## config.mk

```make
export PLATFORM = asap7
export DESIGN_NAME = ws2812_enc
export DESIGN_NICKNAME = d
export VERILOG_FILES = /design/src/rtl/ws2812_enc.sv
export SDC_FILE = /design/constraint.sdc
export NUM_CORES = 1
export LEC_CHECK = 0
export BUFFER_PORTS_ARGS = -buffer_cell BUFx2_ASAP7_75t_R
export CAP_MARGIN = 15
export CORE_UTILIZATION = 50
export CORNER = WC
export DETAILED_ROUTE_END_ITERATION = 10
export GPL_TIMING_DRIVEN = 0
export PLACE_DENSITY = 0.82
export SYNTH_ARGS = -nofsm -noshare
export SYNTH_HDL_FRONTEND = slang
export SYNTH_SLANG_ARGS = --single-unit
```

## constraint.sdc

```tcl
# times in ps, capacitances in fF
create_clock -name clk_in -period 435 [get_ports clk_in]
set_clock_uncertainty 15 [all_clocks]
set_input_delay 65.25 -clock clk_in [delete_from_list [all_inputs] [get_ports clk_in]]
set_output_delay 65.25 -clock clk_in [all_outputs]
set_load 2 [all_outputs]
```

## src/rtl/ws2812_enc.sv

```systemverilog
// ws2812_enc: WS2812 NRZ bit-cell encoder with a one-entry pending slot.
// Ports: clk_in, rst_n_in, bit_rdy_in, bit_data_in, bit_done_out, bit_code_out, busy_out, ovf_err_out.
module ws2812_enc #(
  parameter logic [15:0] CNT_T0H = 16'd80,
  parameter logic [15:0] CNT_T1H = 16'd160,
  parameter logic [15:0] CNT_BIT = 16'd250
) (
  input  logic clk_in,
  input  logic rst_n_in,
  input  logic bit_rdy_in,
  input  logic bit_data_in,
  output logic bit_done_out,
  output logic bit_code_out,
  output logic busy_out,
  output logic ovf_err_out
);

  localparam logic [1:0] S_IDLE = 2'd0;
  localparam logic [1:0] S_HIGH = 2'd1;
  localparam logic [1:0] S_LOW  = 2'd2;

  logic [1:0]  state;
  logic [1:0]  state_n;
  logic [15:0] cnt;
  logic [15:0] cnt_n;
  logic        cur_bit;
  logic        cur_n;
  logic        pend_vld;
  logic        pv_n;
  logic        pend_bit;
  logic        pb_n;
  logic        ovf_q;
  logic        ovf_n;
  logic        done_q;
  logic        done_n;
  logic        code_q;
  logic        busy_q;
  logic [15:0] th;
  logic        last;

  assign th   = cur_bit ? CNT_T1H : CNT_T0H;
  assign last = (state == S_LOW) &&
                (cnt == CNT_BIT - 16'd1);

  always_comb begin
    state_n = state;
    cnt_n   = cnt;
    cur_n   = cur_bit;
    pv_n    = pend_vld;
    pb_n    = pend_bit;
    ovf_n   = ovf_q;
    done_n  = 1'b0;
    case (state)
      S_IDLE: begin
        cnt_n = 16'd0;
        if (bit_rdy_in) begin
          state_n = S_HIGH;
          cur_n   = bit_data_in;
        end
      end
      S_HIGH, S_LOW: begin
        cnt_n = cnt + 16'd1;
        if (state == S_HIGH &&
            cnt == th - 16'd1) begin
          state_n = S_LOW;
        end
        if (last) begin
          done_n = 1'b1;
          cnt_n  = 16'd0;
          if (pend_vld) begin
            // slot drains; a same-cycle
            // request refills it
            state_n = S_HIGH;
            cur_n   = pend_bit;
            pv_n    = bit_rdy_in;
            if (bit_rdy_in) begin
              pb_n = bit_data_in;
            end
          end else if (bit_rdy_in) begin
            state_n = S_HIGH;
            cur_n   = bit_data_in;
          end else begin
            state_n = S_IDLE;
          end
        end else if (bit_rdy_in) begin
          if (!pend_vld) begin
            pv_n = 1'b1;
            pb_n = bit_data_in;
          end else begin
            ovf_n = 1'b1;
          end
        end
      end
      default: begin
        state_n = S_IDLE;
        cnt_n   = 16'd0;
        pv_n    = 1'b0;
      end
    endcase
  end

  always_ff @(posedge clk_in or negedge rst_n_in) begin
    if (!rst_n_in) begin
      state    <= S_IDLE;
      cnt      <= 16'd0;
      cur_bit  <= 1'b0;
      pend_vld <= 1'b0;
      pend_bit <= 1'b0;
      ovf_q    <= 1'b0;
      done_q   <= 1'b0;
      code_q   <= 1'b0;
      busy_q   <= 1'b0;
    end else begin
      state    <= state_n;
      cnt      <= cnt_n;
      cur_bit  <= cur_n;
      pend_vld <= pv_n;
      pend_bit <= pb_n;
      ovf_q    <= ovf_n;
      done_q   <= done_n;
      // outputs mirror next-state so they
      // line up with the state register
      code_q   <= (state_n == S_HIGH);
      busy_q   <= (state_n != S_IDLE) | pv_n;
    end
  end

  assign bit_code_out = code_q;
  assign bit_done_out = done_q;
  assign busy_out     = busy_q;
  assign ovf_err_out  = ovf_q;

endmodule
```

* After elaboration in Yosys (flattened, before gate mapping)
Index checks and enable logic that the tools add are counted.
Cells by class: add/sub/neg operators 2, multiply operators 0, div/mod/pow operators 0, magnitude comparators 0, equal/unequal tests 9, shift operators 0, multiplexer cells 24, bitwise logic cells 2, reductions and logical operators 10
Operators by type and width (number):
- $mux W16 | 2
- $add A16 B1 Y16 const B | 1
- $eq A16 B16 Y1 | 1
- $eq A16 B8 Y1 const B | 1
- $mux W1 | 15
- $sub A8 B1 Y9 const B | 1
- $mux W8 | 1
- $mux W2 | 3
- $ne A2 B2 Y1 const B | 3
- $reduce_bool A2 Y1 | 3
- $reduce_and A5 Y1 | 1
- $eq A2 B1 Y1 const B | 2
- $pmux W1 S2 | 2
- $pmux W2 S2 | 1
- $reduce_and A4 Y1 | 1
- $eq A2 B2 Y1 const B | 1
- $logic_and A1 B1 Y1 | 2
- $logic_not A2 Y1 | 1
- $ne A2 B1 Y1 const B | 1
- $reduce_and A2 Y1 | 1
- $reduce_or A2 Y1 | 1
- $not A1 Y1 | 1
- $or A1 B1 Y1 | 1
Storage, ports and cells: register bits 25, latch bits 0, RAM bits 0, memory bits (read-only) 0, bits of input ports 4, word-level logic and storage cells 56, memories 0

* Longest topological paths before layout
Gate-level depths: netlist of the first run.
word-level depth 9, depth in mapped cells 7, mapped depth without buffers 5

* Worst setup path after synthesis of the first run
OpenSTA, ideal clock, no wires.
path type reg2reg, from register cnt[0], to register cnt[15], setup time 33.3 ps, data arrival time 428.1 ps, required time 386.7 ps, slack -41.4 ps, stages on the path, launching flop included 6, path buffers 0, path through DFFASRHQNx1 -> OR5x1 -> OR3x1 -> OR5x1 -> XOR2x2 -> AND2x4
On the way: word-level cells in the longest chain between the ends 4
RTL lines:
- start: declaration | line 24 | logic [15:0] cnt;
- start signal: assignment | line 115 | cnt <= cnt_n;
- parallel branches: the longest is 2 deep, another holds $add A16 B1 Y16
- $mux W16 (*) | line 67 | if (last) begin
- $mux W16 (*) | line 53 | case (state)
- named net cnt_n[15] | line 25 | logic [15:0] cnt_n;
Mark *: on every way through the listed nets, which the timed path passes. A chain may end at the register's enable or synchronous reset.

* Final worst setup path of the first run
from register cnt[4], to register cnt[15]
Same word-level chain as after synthesis.

==> results.md, run 1 <==
- CTS Buf Count: 3
- TritonCTS clock tree: built
- Clock tree sinks: 24
- Relative slew slack: between 50% and 60%
- Synth top area cells: DFFASRHQNx1 46%, AND3x1 7.9%, NAND2x1 7.1%
- Cell Area, Placed: roughly 23 sq um
- Post-DR wirelength/cell: ~1.4 microns
- Hold Violations, Final: 0
- DP Worst Slack: -56.2 ps
- # diodes: 0
- Worst setup path class: flop to flop
- Largest net degree at the start of global routing: 25
- Synth Warn #: 1
- Area leader, netlist: DFFASRHQNx1
- Fmax achieved: ~2200 MHz
- Sequential fraction of the synthesis area: between 40 and 50%
- Synthesis-to-layout area growth: 20.3%
- Post-synth top flop: DFFASRHQNx1
- Clk pin slew, worst setup/hold paths: about 59 ps
- Max Cap Viol: 0
- Final worst slack: -23.6 ps
- VDD IR max: 0.00135 V
- #FFs+latches synth: 24
- TritonRoute pass-1 iters: 3
- Die footprint: approximately 69 sq um
- Synth async-reset ratio: 100%
- First-pass GRT wire length: around 540 microns
- Slew Limit Fails: 0
- Mapped Area: roughly 20 sq um
- Antenna Nets Post-Route: 0
- PortBufs: 7
- Row count: 23
- Setup TNS: -57.3 ps
- Worst Path Arrival: 489 ps
- Root Buffer: BUFx2
- Detailed placement HPWL: approximately 230 microns
- Final Critical Period: 459 ps
- Type of origin of the critical path: flop
- Worst r2r dst: cnt[15]$_DFF_PN0_
- Via/cell ratio: 6.08
- Nets: 185
- Critical Path RT: 465 ps
- Ports: 8
- CP Capture Type: flop
- Most frequent cell after synthesis: DFFASRHQNx1
- Post-synthesis instance total: 133
- Fillers: around 230
- Cell Pwr Density: around 2400 mW/mm^2
- Htree depth: 1
- Setup violators final: 4
- RSZ-0062 raised after global routing: true
- Critical path launch point: cnt[4]$_DFF_PN0_
- Final period util: 105%
- Yosys cell types: 32
- Vias in the first global route: roughly 1200
- Post-synth top area share: between 40% and 50%
- Initial core utilization: between 50 and 60%
- Worst-skew pair later-pin latency: a little over 70 ps
- Post-synthesis average cell area: approximately 0.15 sq um
- Hold crit path type: input pin to async pin
- Top post-synthesis cells by count: 24 x DFFASRHQNx1, 18 x AND3x1, 16 x NAND2x1, 11 x INVx1, 8 x OR3x1
- R2r startpoint: cnt[4]$_DFF_PN0_
- DRT iter0 DRCs: 14
- Final instance area: ~24 sq um
- Total vias in the final route: between 1000 and 1500
- Final WL: roughly 320 microns
- Share of cells above drive strength 1: 28.5%
- FF+latch area: 9.10 sq um
- Reg2Reg Depth: 5
- Max Root-Sink Buffers: 2
- Worst Tran Pin Value: 157 ps
- Global placement routability congestion: roughly 0.47
- DRC viols: 0
- Die height: 8.30 microns
- Overall die width: between 8 and 9 microns
- Area occupied by multi-input gates: 9.55 sq um
- Maximum fanout along the worst path: 4
- CORE AREA: 38.9 sq um
- Failing checks: negative setup slack
- P_leak: 274 nW
- Gr usage total: under 10%
- Total grt overflow: 0
- R2R setup slack: -24 ps
- Layout Utilization: 61.3%
- Status: finished, violations left
area by class of cell:
type / count / share of cell area, %
Inverter: 11 / 2.02
Clock buffer: 3 / 0.917
Sequential cell: 24 / 38.1
Timing Repair Buffer: 20 / 6.11
Multi-Input combinational cell: 91 / 40.0
Buffer: 6 / 2.75
Tie cell: 24 / 4.40
Tap cell: 46 / 5.62
state kept, by name, indices dropped and copies added (netlist names):
name          count
bit_done_out      1
busy_out          1
cnt              16
cur_bit           1
ovf_err_out       1
pend_bit          1
pend_vld          1
state             2
per-layer routing:
| layer | track usage [%] | vias to the layer above | routed length, microns |
|---|---|---|---|
| M7 | 0 | - | 0 |
| M6 | 0 | 0 | 0 |
| M5 | 2.05 | 0 | 7 |
| M4 | 1.59 | 9 | 29 |
| M3 | 13.1 | 74 | 173 |
| M2 | 13.3 | 754 | 114 |
| M1 | - | 532 | - |
critical path, cell delays in order (launching register included):
cell,delay (ps)
DFFASRHQNx1,104
OR5x1,96
OR3x1,55
OR5x1,79
XOR2x2,57
AND2x4,26
what timing repair did:
item,4_1_cts,5_1_grt
hold buffers,1,0
hold endpoints to repair,24,0
pin swaps,1,1
setup buffers,8,4
endpoints found under the setup margin,9,11
resized for setup,0,0
worst max path at each step:
stage | endpoint | slack (ps) | cells after the start
after detailed placement | cnt[15]$_DFF_PN0_ | -56 | 5
after CTS | cnt[15]$_DFF_PN0_ | -20 | 5
after floorplan | cnt[15]$_DFF_PN0_ | -39 | 5
final | cnt[15]$_DFF_PN0_ | -24 | 5
after global placement | cnt[15]$_DFF_PN0_ | -54 | 5
after global routing | cnt[15]$_DFF_PN0_ | -30 | 5
placed cells by master, fill, tap and decap left out, drive strengths merged:
cell type / instances
OA211: 2
NAND2: 16
AO21: 2
OR4: 3
AND5: 4
NAND3: 1
XOR2: 3
OR3: 8
AO22: 1
OA33: 1
AO221: 1
OAI22: 2
BUF: 29
AND4: 3
DFFASRHQN: 24
OAI21: 2
NOR2: 6
INV: 11
AND3: 19
XNOR2: 2
AND2: 4
AO32: 1
TIEHI: 24
OA21: 2
OR2: 6
OR5: 2
per-stage QoR:
| stage | hold slack, ps | cells | power [W] |
|---|---|---|---|
| global route | 14.4 | 225 | 0.0000595 |
| floorplan | 22.0 | 156 | 0.0000369 |
| global placement | 83.6 | 209 | 0.0000385 |
| detailed placement | 86.4 | 209 | 0.0000385 |
| CTS | 13.6 | 221 | 0.0000576 |
| finish | 16.0 | 225 | 0.0000572 |
power breakdown:
part	internal, W	total (W)	switching, W
sequential	0.0000330	0.0000332	0.0000000644
clock	0.00000561	0.0000197	0.0000141
combinational	0.00000118	0.00000438	0.00000298
total	0.0000398	0.0000572	0.0000171
cell families after synthesis:
family                    synth area share [%]
DFF                                       45.9
AOI/OAI and AO/OA                         8.46
other                                    0.221
xor gates and xnor gates                  4.12
and+or+nand+nor                           35.6
buffers and inverters                     5.74
(Power assumes the default switching activity.)
==> inputs of run 2 (changes only) <==
Settings changed: ABC_AREA set to 1.
==> results.md, run 2 <==
- Clk pin slew, worst setup/hold paths: between 50 and 60 ps
- Final period util: 95.7%
- Final Critical Period: 416 ps
- Clock tree sinks: 24
- Top post-synthesis cells by count: 26 x INVx1, 24 x DFFASRHQNx1, 20 x NOR2x1, 19 x NAND2x1, 10 x AND3x1
- Cell Area, Placed: 24.9 sq um
- Top Layer Used: M5
- Worst-skew pair later-pin latency: just over 70 ps
- Detailed placement HPWL: 239 microns
- Post-synth top flop: DFFASRHQNx1
- Critical Path RT: 472 ps
- Hold Worst Slack: around 3.3 ps
- DP Worst Slack: -1.39 ps
- Global placement routability congestion: 0.494
- TritonCTS clock tree: built
- Top flop regs: cnt x16, state x2
- Antenna Nets Post-Route: 0
- #FFs+latches synth: 24
- CTS Buf Count: 3
- R2R setup slack: 19 ps
- Overall die width: between 8 and 9 microns
- Synth top area cells: DFFASRHQNx1 41%, NOR2x1 8.0%, NAND2x1 7.6%
- Wire length on M3: ~160 microns
- TritonRoute pass-1 iters: 2
- DRT iter0 DRCs: 10
- Critical path launch point: cnt[0]$_DFF_PN0_
- Setup violators final: 0
- Post-synthesis average cell area: approximately 0.14 sq um
- Worst Path Arrival: between 400 and 500 ps
- Hold Violations, Final: 0
- Post-synth top area share: between 40 and 50%
- Total vias in the final route: approximately 1300
- Largest net degree at the start of global routing: 25
- Share of cells above drive strength 1: between 20% and 30%
- Maximum fanout along the worst path: 6
- Initial core utilization: between 50% and 60%
- PortBufs: 7
- Most frequent cell after synthesis: INVx1
- RSZ-0062 raised after global routing: false
- Total grt overflow: 0
- Max Root-Sink Buffers: 2
- Max Cap Viol: 0
- Status: completed
- Mapped Area: 22.0 sq um
- Hold crit path type: input pin to flop
- M2 WL: about 120 microns
- Worst hold stages: 3
- Synthesis-to-layout area growth: 18.3%
- Final instance area: roughly 26 sq um
- Gr usage total: 5.55%
- Relative slew slack: roughly half
- # diodes: 0
- First-pass GRT wire length: between 500 and 600 microns
- CORE AREA: between 40 and 50 sq um
- Row count: 24
- Vias in the first global route: around 1300
- Slew Limit Fails: 0
- Die height: 8.63 microns
- Nets: roughly 210
- Post-DR wirelength/cell: 1.24 microns
- Final worst slack: around 19 ps
- Fillers: 240
- Ports: 8
- Sequential fraction of the synthesis area: between 40% and 50%
- Via/cell ratio: between 5 and 6
- Largest register FFs: 16
- DRC viols: 0
- Most frequent cells in the layout: 26 x INVx1, 24 x DFFASRHQNx1, 24 x TIEHIx1
- Type of origin of the critical path: flop
- Root Buffer: BUFx2
- Reg2Reg Depth: 8
- P_leak: 302 nW
- CP Capture Type: flop
- Yosys cell types: 25
- Post-synthesis instance total: roughly 160
- R2r startpoint: cnt[0]$_DFF_PN0_
- Final WL: a little over 300 microns
- M4 WL post-DR: approximately 18 microns
- Commonest non-fill, non-tap cell in the layout: INVx1
- Fmax achieved: about 2400 MHz
- VDD IR max: around 0.0008 V
- Area leader, netlist: DFFASRHQNx1
- Worst Tran Pin Value: 157 ps
- Worst setup path class: flop to flop
- Worst r2r dst: cnt[1]$_DFF_PN0_
- Crit path to: cnt[1]$_DFF_PN0_
- Power Total: 0.0000569 W
- Die footprint: 74.4 sq um
- Synth async-reset ratio: 100%
- Setup TNS: 0 ps
- Largest Register: cnt
- Htree depth: 1
- Synth Warn #: 1
- Cell Pwr Density: about 2200 mW/mm^2
-- run 2: changes by cell type after synthesis, moves of 4 or more --
cell / delta
INVx1: +15
NOR2x1: +14
NOR2x2: +7
NAND2x2: +6
OR3x1: -8
AND3x1: -8
AOI21x1: +4
AO21x1: +4
OAI21x1: +5
OR2x2: -6
-- run 2: final cells by class --
class,instances,area (sq um),area share (%)
inverters,30,1.40,5.39
tie cells,24,1.05,4.04
well taps,48,1.40,5.39
flip-flops and latches,24,9.10,35.0
repair buffers,18,1.34,5.16
clock buffers,3,0.219,0.842
plain buffers,2,0.292,1.12
multi-input cells,101,11.2,43.0
-- run 2: critical path, stage by stage (launching register included) --
cell,delay [ps]
DFFASRHQNx1,117
BUFx3,39
NOR2x1,21
NAND3x2,42
NOR2x2,25
NAND2x2,34
NAND2x2,31
INVx2,30
AND3x1,42
-- run 2: metrics by stage --
| step | utilization [%] | instances |
|---|---|---|
| finish | 60.9 | 250 |
| global route | 60.9 | 250 |
| floorplan | - | 181 |
| detailed placement | 58.3 | 236 |
| CTS | 59.3 | 242 |
| global placement | 58.3 | 236 |
-- run 2: logic make-up after synthesis --
family | Yosys count | share of synthesized area [%]
AOI/OAI and AO/OA | 23 | 11.2
xor gates and xnor gates | 1 | 0.797
and+or+nand+nor | 77 | 38.6
other | 1 | 0.199
buffers and inverters | 32 | 7.70
DFF | 24 | 41.4
-- run 2: worst min-delay path by stage --
| stage | startpoint | end | slack, ps |
|---|---|---|---|
| after detailed placement | rst_n_in | bit_done_out$_DFF_PN0_ | 85 |
| final | bit_data_in | pend_bit$_DFFE_PN0P_ | 3 |
| after global placement | ovf_err_out$_DFFE_PN0P_ | ovf_err_out$_DFFE_PN0P_ | 84 |
| after floorplan | rst_n_in | bit_done_out$_DFF_PN0_ | 22 |
| after global routing | bit_data_in | pend_bit$_DFFE_PN0P_ | 2 |
| after CTS | bit_data_in | pend_bit$_DFFE_PN0P_ | 5 |
-- run 2: metal layers --
metal	global-route usage, %	up-vias
M2	13.1	733
M3	10.9	39
M1	-	545
M6	0	0
M4	1.09	8
M5	1.88	0
M7	0	-
-- run 2: timing repair --
item                                    4_1_cts  5_1_grt
endpoints found under the setup margin        1       12
setup buffers                                 2        8
resized for setup                             0        1
hold buffers                                  1        0
hold endpoints to repair                     24        0
-- run 2: where the power goes --
part	switching (W)	leakage (nW)	internal [W]
clock network	0.0000143	2.83	0.00000561
logic	0.00000294	245	0.000000755
registers	0.00000000000000000000276	53.6	0.0000329
total	0.0000173	302	0.0000393
==> inputs of run 3 (changes only) <==
Settings changed: CORE_UTILIZATION 50 to 35, PLACE_DENSITY 0.82 to 0.64, TNS_END_PERCENT set to 30.
==> results.md, run 3 (same netlist as run 2, synthesis figures left out) <==
- Worst r2r dst: cnt[15]$_DFF_PN0_
- TritonCTS clock tree: built
- Critical Path, Cell by Cell: NOR2x2 > NAND3x2 > NOR2x2 > NAND3x1 > NOR2x1 > AND2x2 > NOR2x2
- Final WL: approximately 320 microns
- Fmax achieved: 2330 MHz
- Critical Path RT: about 470 ps
- Max Root-Sink Buffers: 2
- Largest register FFs: 16
- Global placement routability congestion: roughly 0.52
- Final Critical Period: between 400 and 500 ps
- Hold Worst Slack: around 5.2 ps
- DRT iter0 DRCs: 2
- R2R setup slack: slightly above 5 ps
- Max Cap Viol: 0
- FF+latch area: roughly 9.1 sq um
- Gr usage total: between 4 and 5%
- Number of placed cells counting well taps: ~250
- DP Worst Slack: -2.77 ps
- Overall die width: 9.92 microns
- Worst hold stages: 3
- Slew Limit Fails: 0
- PortBufs: 7
- Worst Path Arrival: 460 ps
- Final worst slack: between 5 and 6 ps
- Status: completed
- Fillers: 337
- Hold crit path type: input pin to flop
- Worst-skew pair later-pin latency: 72 ps
- CP Capture Type: flop
- Cell Pwr Density: 2190 mW/mm^2
- Die footprint: just under 100 sq um
- Hold Violations, Final: 0
- TritonRoute pass-1 iters: 2
- Clock power frac: 35.3%
- Via/cell ratio: between 5 and 6
- Maximum fanout along the worst path: 6
- Most frequent cells in the layout: 26 x INVx1, 24 x DFFASRHQNx1, 24 x TIEHIx1
- Worst setup path class: flop to flop
- Root Buffer: BUFx2
- Die height: between 9 and 10 microns
- Antenna Nets Post-Route: 0
- Relative slew slack: 49.9%
- R2r startpoint: cnt[0]$_DFF_PN0_
- P_leak: between 200 and 300 nW
- Ports: 8
- Final period util: 98.8%
- DRC viols: 0
- Worst Tran Pin Value: between 150 and 200 ps
- Clock tree sinks: 24
- Seq pwr share: between 50% and 60%
- Htree depth: 1
- VDD IR max: around 0.0009 V
- RSZ-0062 raised after global routing: true
- # diodes: 0
- Largest net degree at the start of global routing: 25
- CORE AREA: a little over 60 sq um
- Cell Area, Placed: ~25 sq um
- Vias in the first global route: approximately 1300
- Largest Register: cnt
- CTS Buf Count: 3
- P_int: 0.0000393 W
- Max stage delay on crit path: about 130 ps
- Delay-heaviest family, CP: simple AND/OR/NAND/NOR gates
- Post-DR wirelength/cell: ~1.2 microns
- First-pass GRT wire length: ~560 microns
- Nets: roughly 200
- Total vias in the final route: 1301
- Clk pin slew, worst setup/hold paths: approximately 63 ps
- Detailed placement HPWL: ~250 microns
- Post-Layout Cell Count: 255
- Sw frac: a little under a third
- Reg2Reg Depth: 7
- Row count: 29
- Total grt overflow: 0
- Synthesis-to-layout area growth: 18.5%
- Initial core utilization: a little over a third
- CP max-delay cell: DFFASRHQNx1
- Min-delay src: bit_data_in
- Area occupied by multi-input gates: roughly 11 sq um
- Final instance area: around 26 sq um
- Comb power frac: under 10%
- Type of origin of the critical path: flop
- Hold Path End: pend_bit$_DFFE_PN0P_
- Share of cells above drive strength 1: 26.4%
- Setup violators final: 0
- Buf/Inv on CP: 0
- Power Total: between 0.00005 and 0.00006 W
- Top flop regs: cnt x16, state x2
- Commonest non-fill, non-tap cell in the layout: INVx1
- P_sw: around 0.000017 W
- Top cell by count, worst path: NOR2x2
## run 3: area by class of cell
type | instances | area share (%)
clock buffers | 3 | 0.841
flip-flops and latches | 24 | 35.0
repair buffers | 13 | 3.64
plain buffers | 2 | 1.12
well taps | 58 | 6.50
multi-input cells | 101 | 43.4
tie cells | 24 | 4.04
inverters | 30 | 5.44
## run 3: worst reg2reg max path, stage delays in order (launching register included)
cell and delay, ps:
DFFASRHQNx1 125, NOR2x2 41, NAND3x2 51, NOR2x2 39
NAND3x1 38, NOR2x1 36, AND2x2 43, NOR2x2 15
## run 3: routing by layer
layer  wire [microns]  global-route usage, %  up-vias
M7                  0                      0        -
M6                  0                      0        0
M5                  5                   1.29        0
M4                 12                  0.993        5
M3                169                   9.40       23
M2                130                   9.35      737
M1                  -                      -      536
## run 3: through the flow
stage / util [%] / TNS, ps
after global placement: 40.8 / 0
after detailed placement: 40.8 / -2.77
after floorplan: - / 0
after CTS: 41.6 / 0
final: 42.1 / 0
after global routing: 42.1 / -3.76
## run 3: power by group through the flow
stage                      clock, W  combinational [W]  sequential (W)
after global routing      0.0000222         0.00000424       0.0000330
after CTS                 0.0000205         0.00000390       0.0000330
after detailed placement          0         0.00000377       0.0000341
after floorplan                   0         0.00000216       0.0000341
final                     0.0000201         0.00000392       0.0000330
after global placement            0         0.00000376       0.0000341
## run 3: worst max-delay path by stage
stage	start	end	cells after the start
final	cnt[0]$_DFF_PN0_	cnt[15]$_DFF_PN0_	7
after global routing	cnt[0]$_DFF_PN0_	cnt[15]$_DFF_PN0_	7
after CTS	cnt[7]$_DFF_PN0_	cnt[1]$_DFF_PN0_	7
after detailed placement	cnt[0]$_DFF_PN0_	cnt[15]$_DFF_PN0_	7
after global placement	cnt[0]$_DFF_PN0_	cnt[15]$_DFF_PN0_	7
after floorplan	cnt[0]$_DFF_PN0_	cnt[15]$_DFF_PN0_	7
## run 3: what timing repair did
action | in CTS | in global routing
hold buffers | 1 | 0
setup endpoints to repair | 2 | 10
setup buffers | 2 | 3
resized for setup | 1 | 3
pin swaps | 1 | 4
endpoints found under the hold margin | 24 | 0
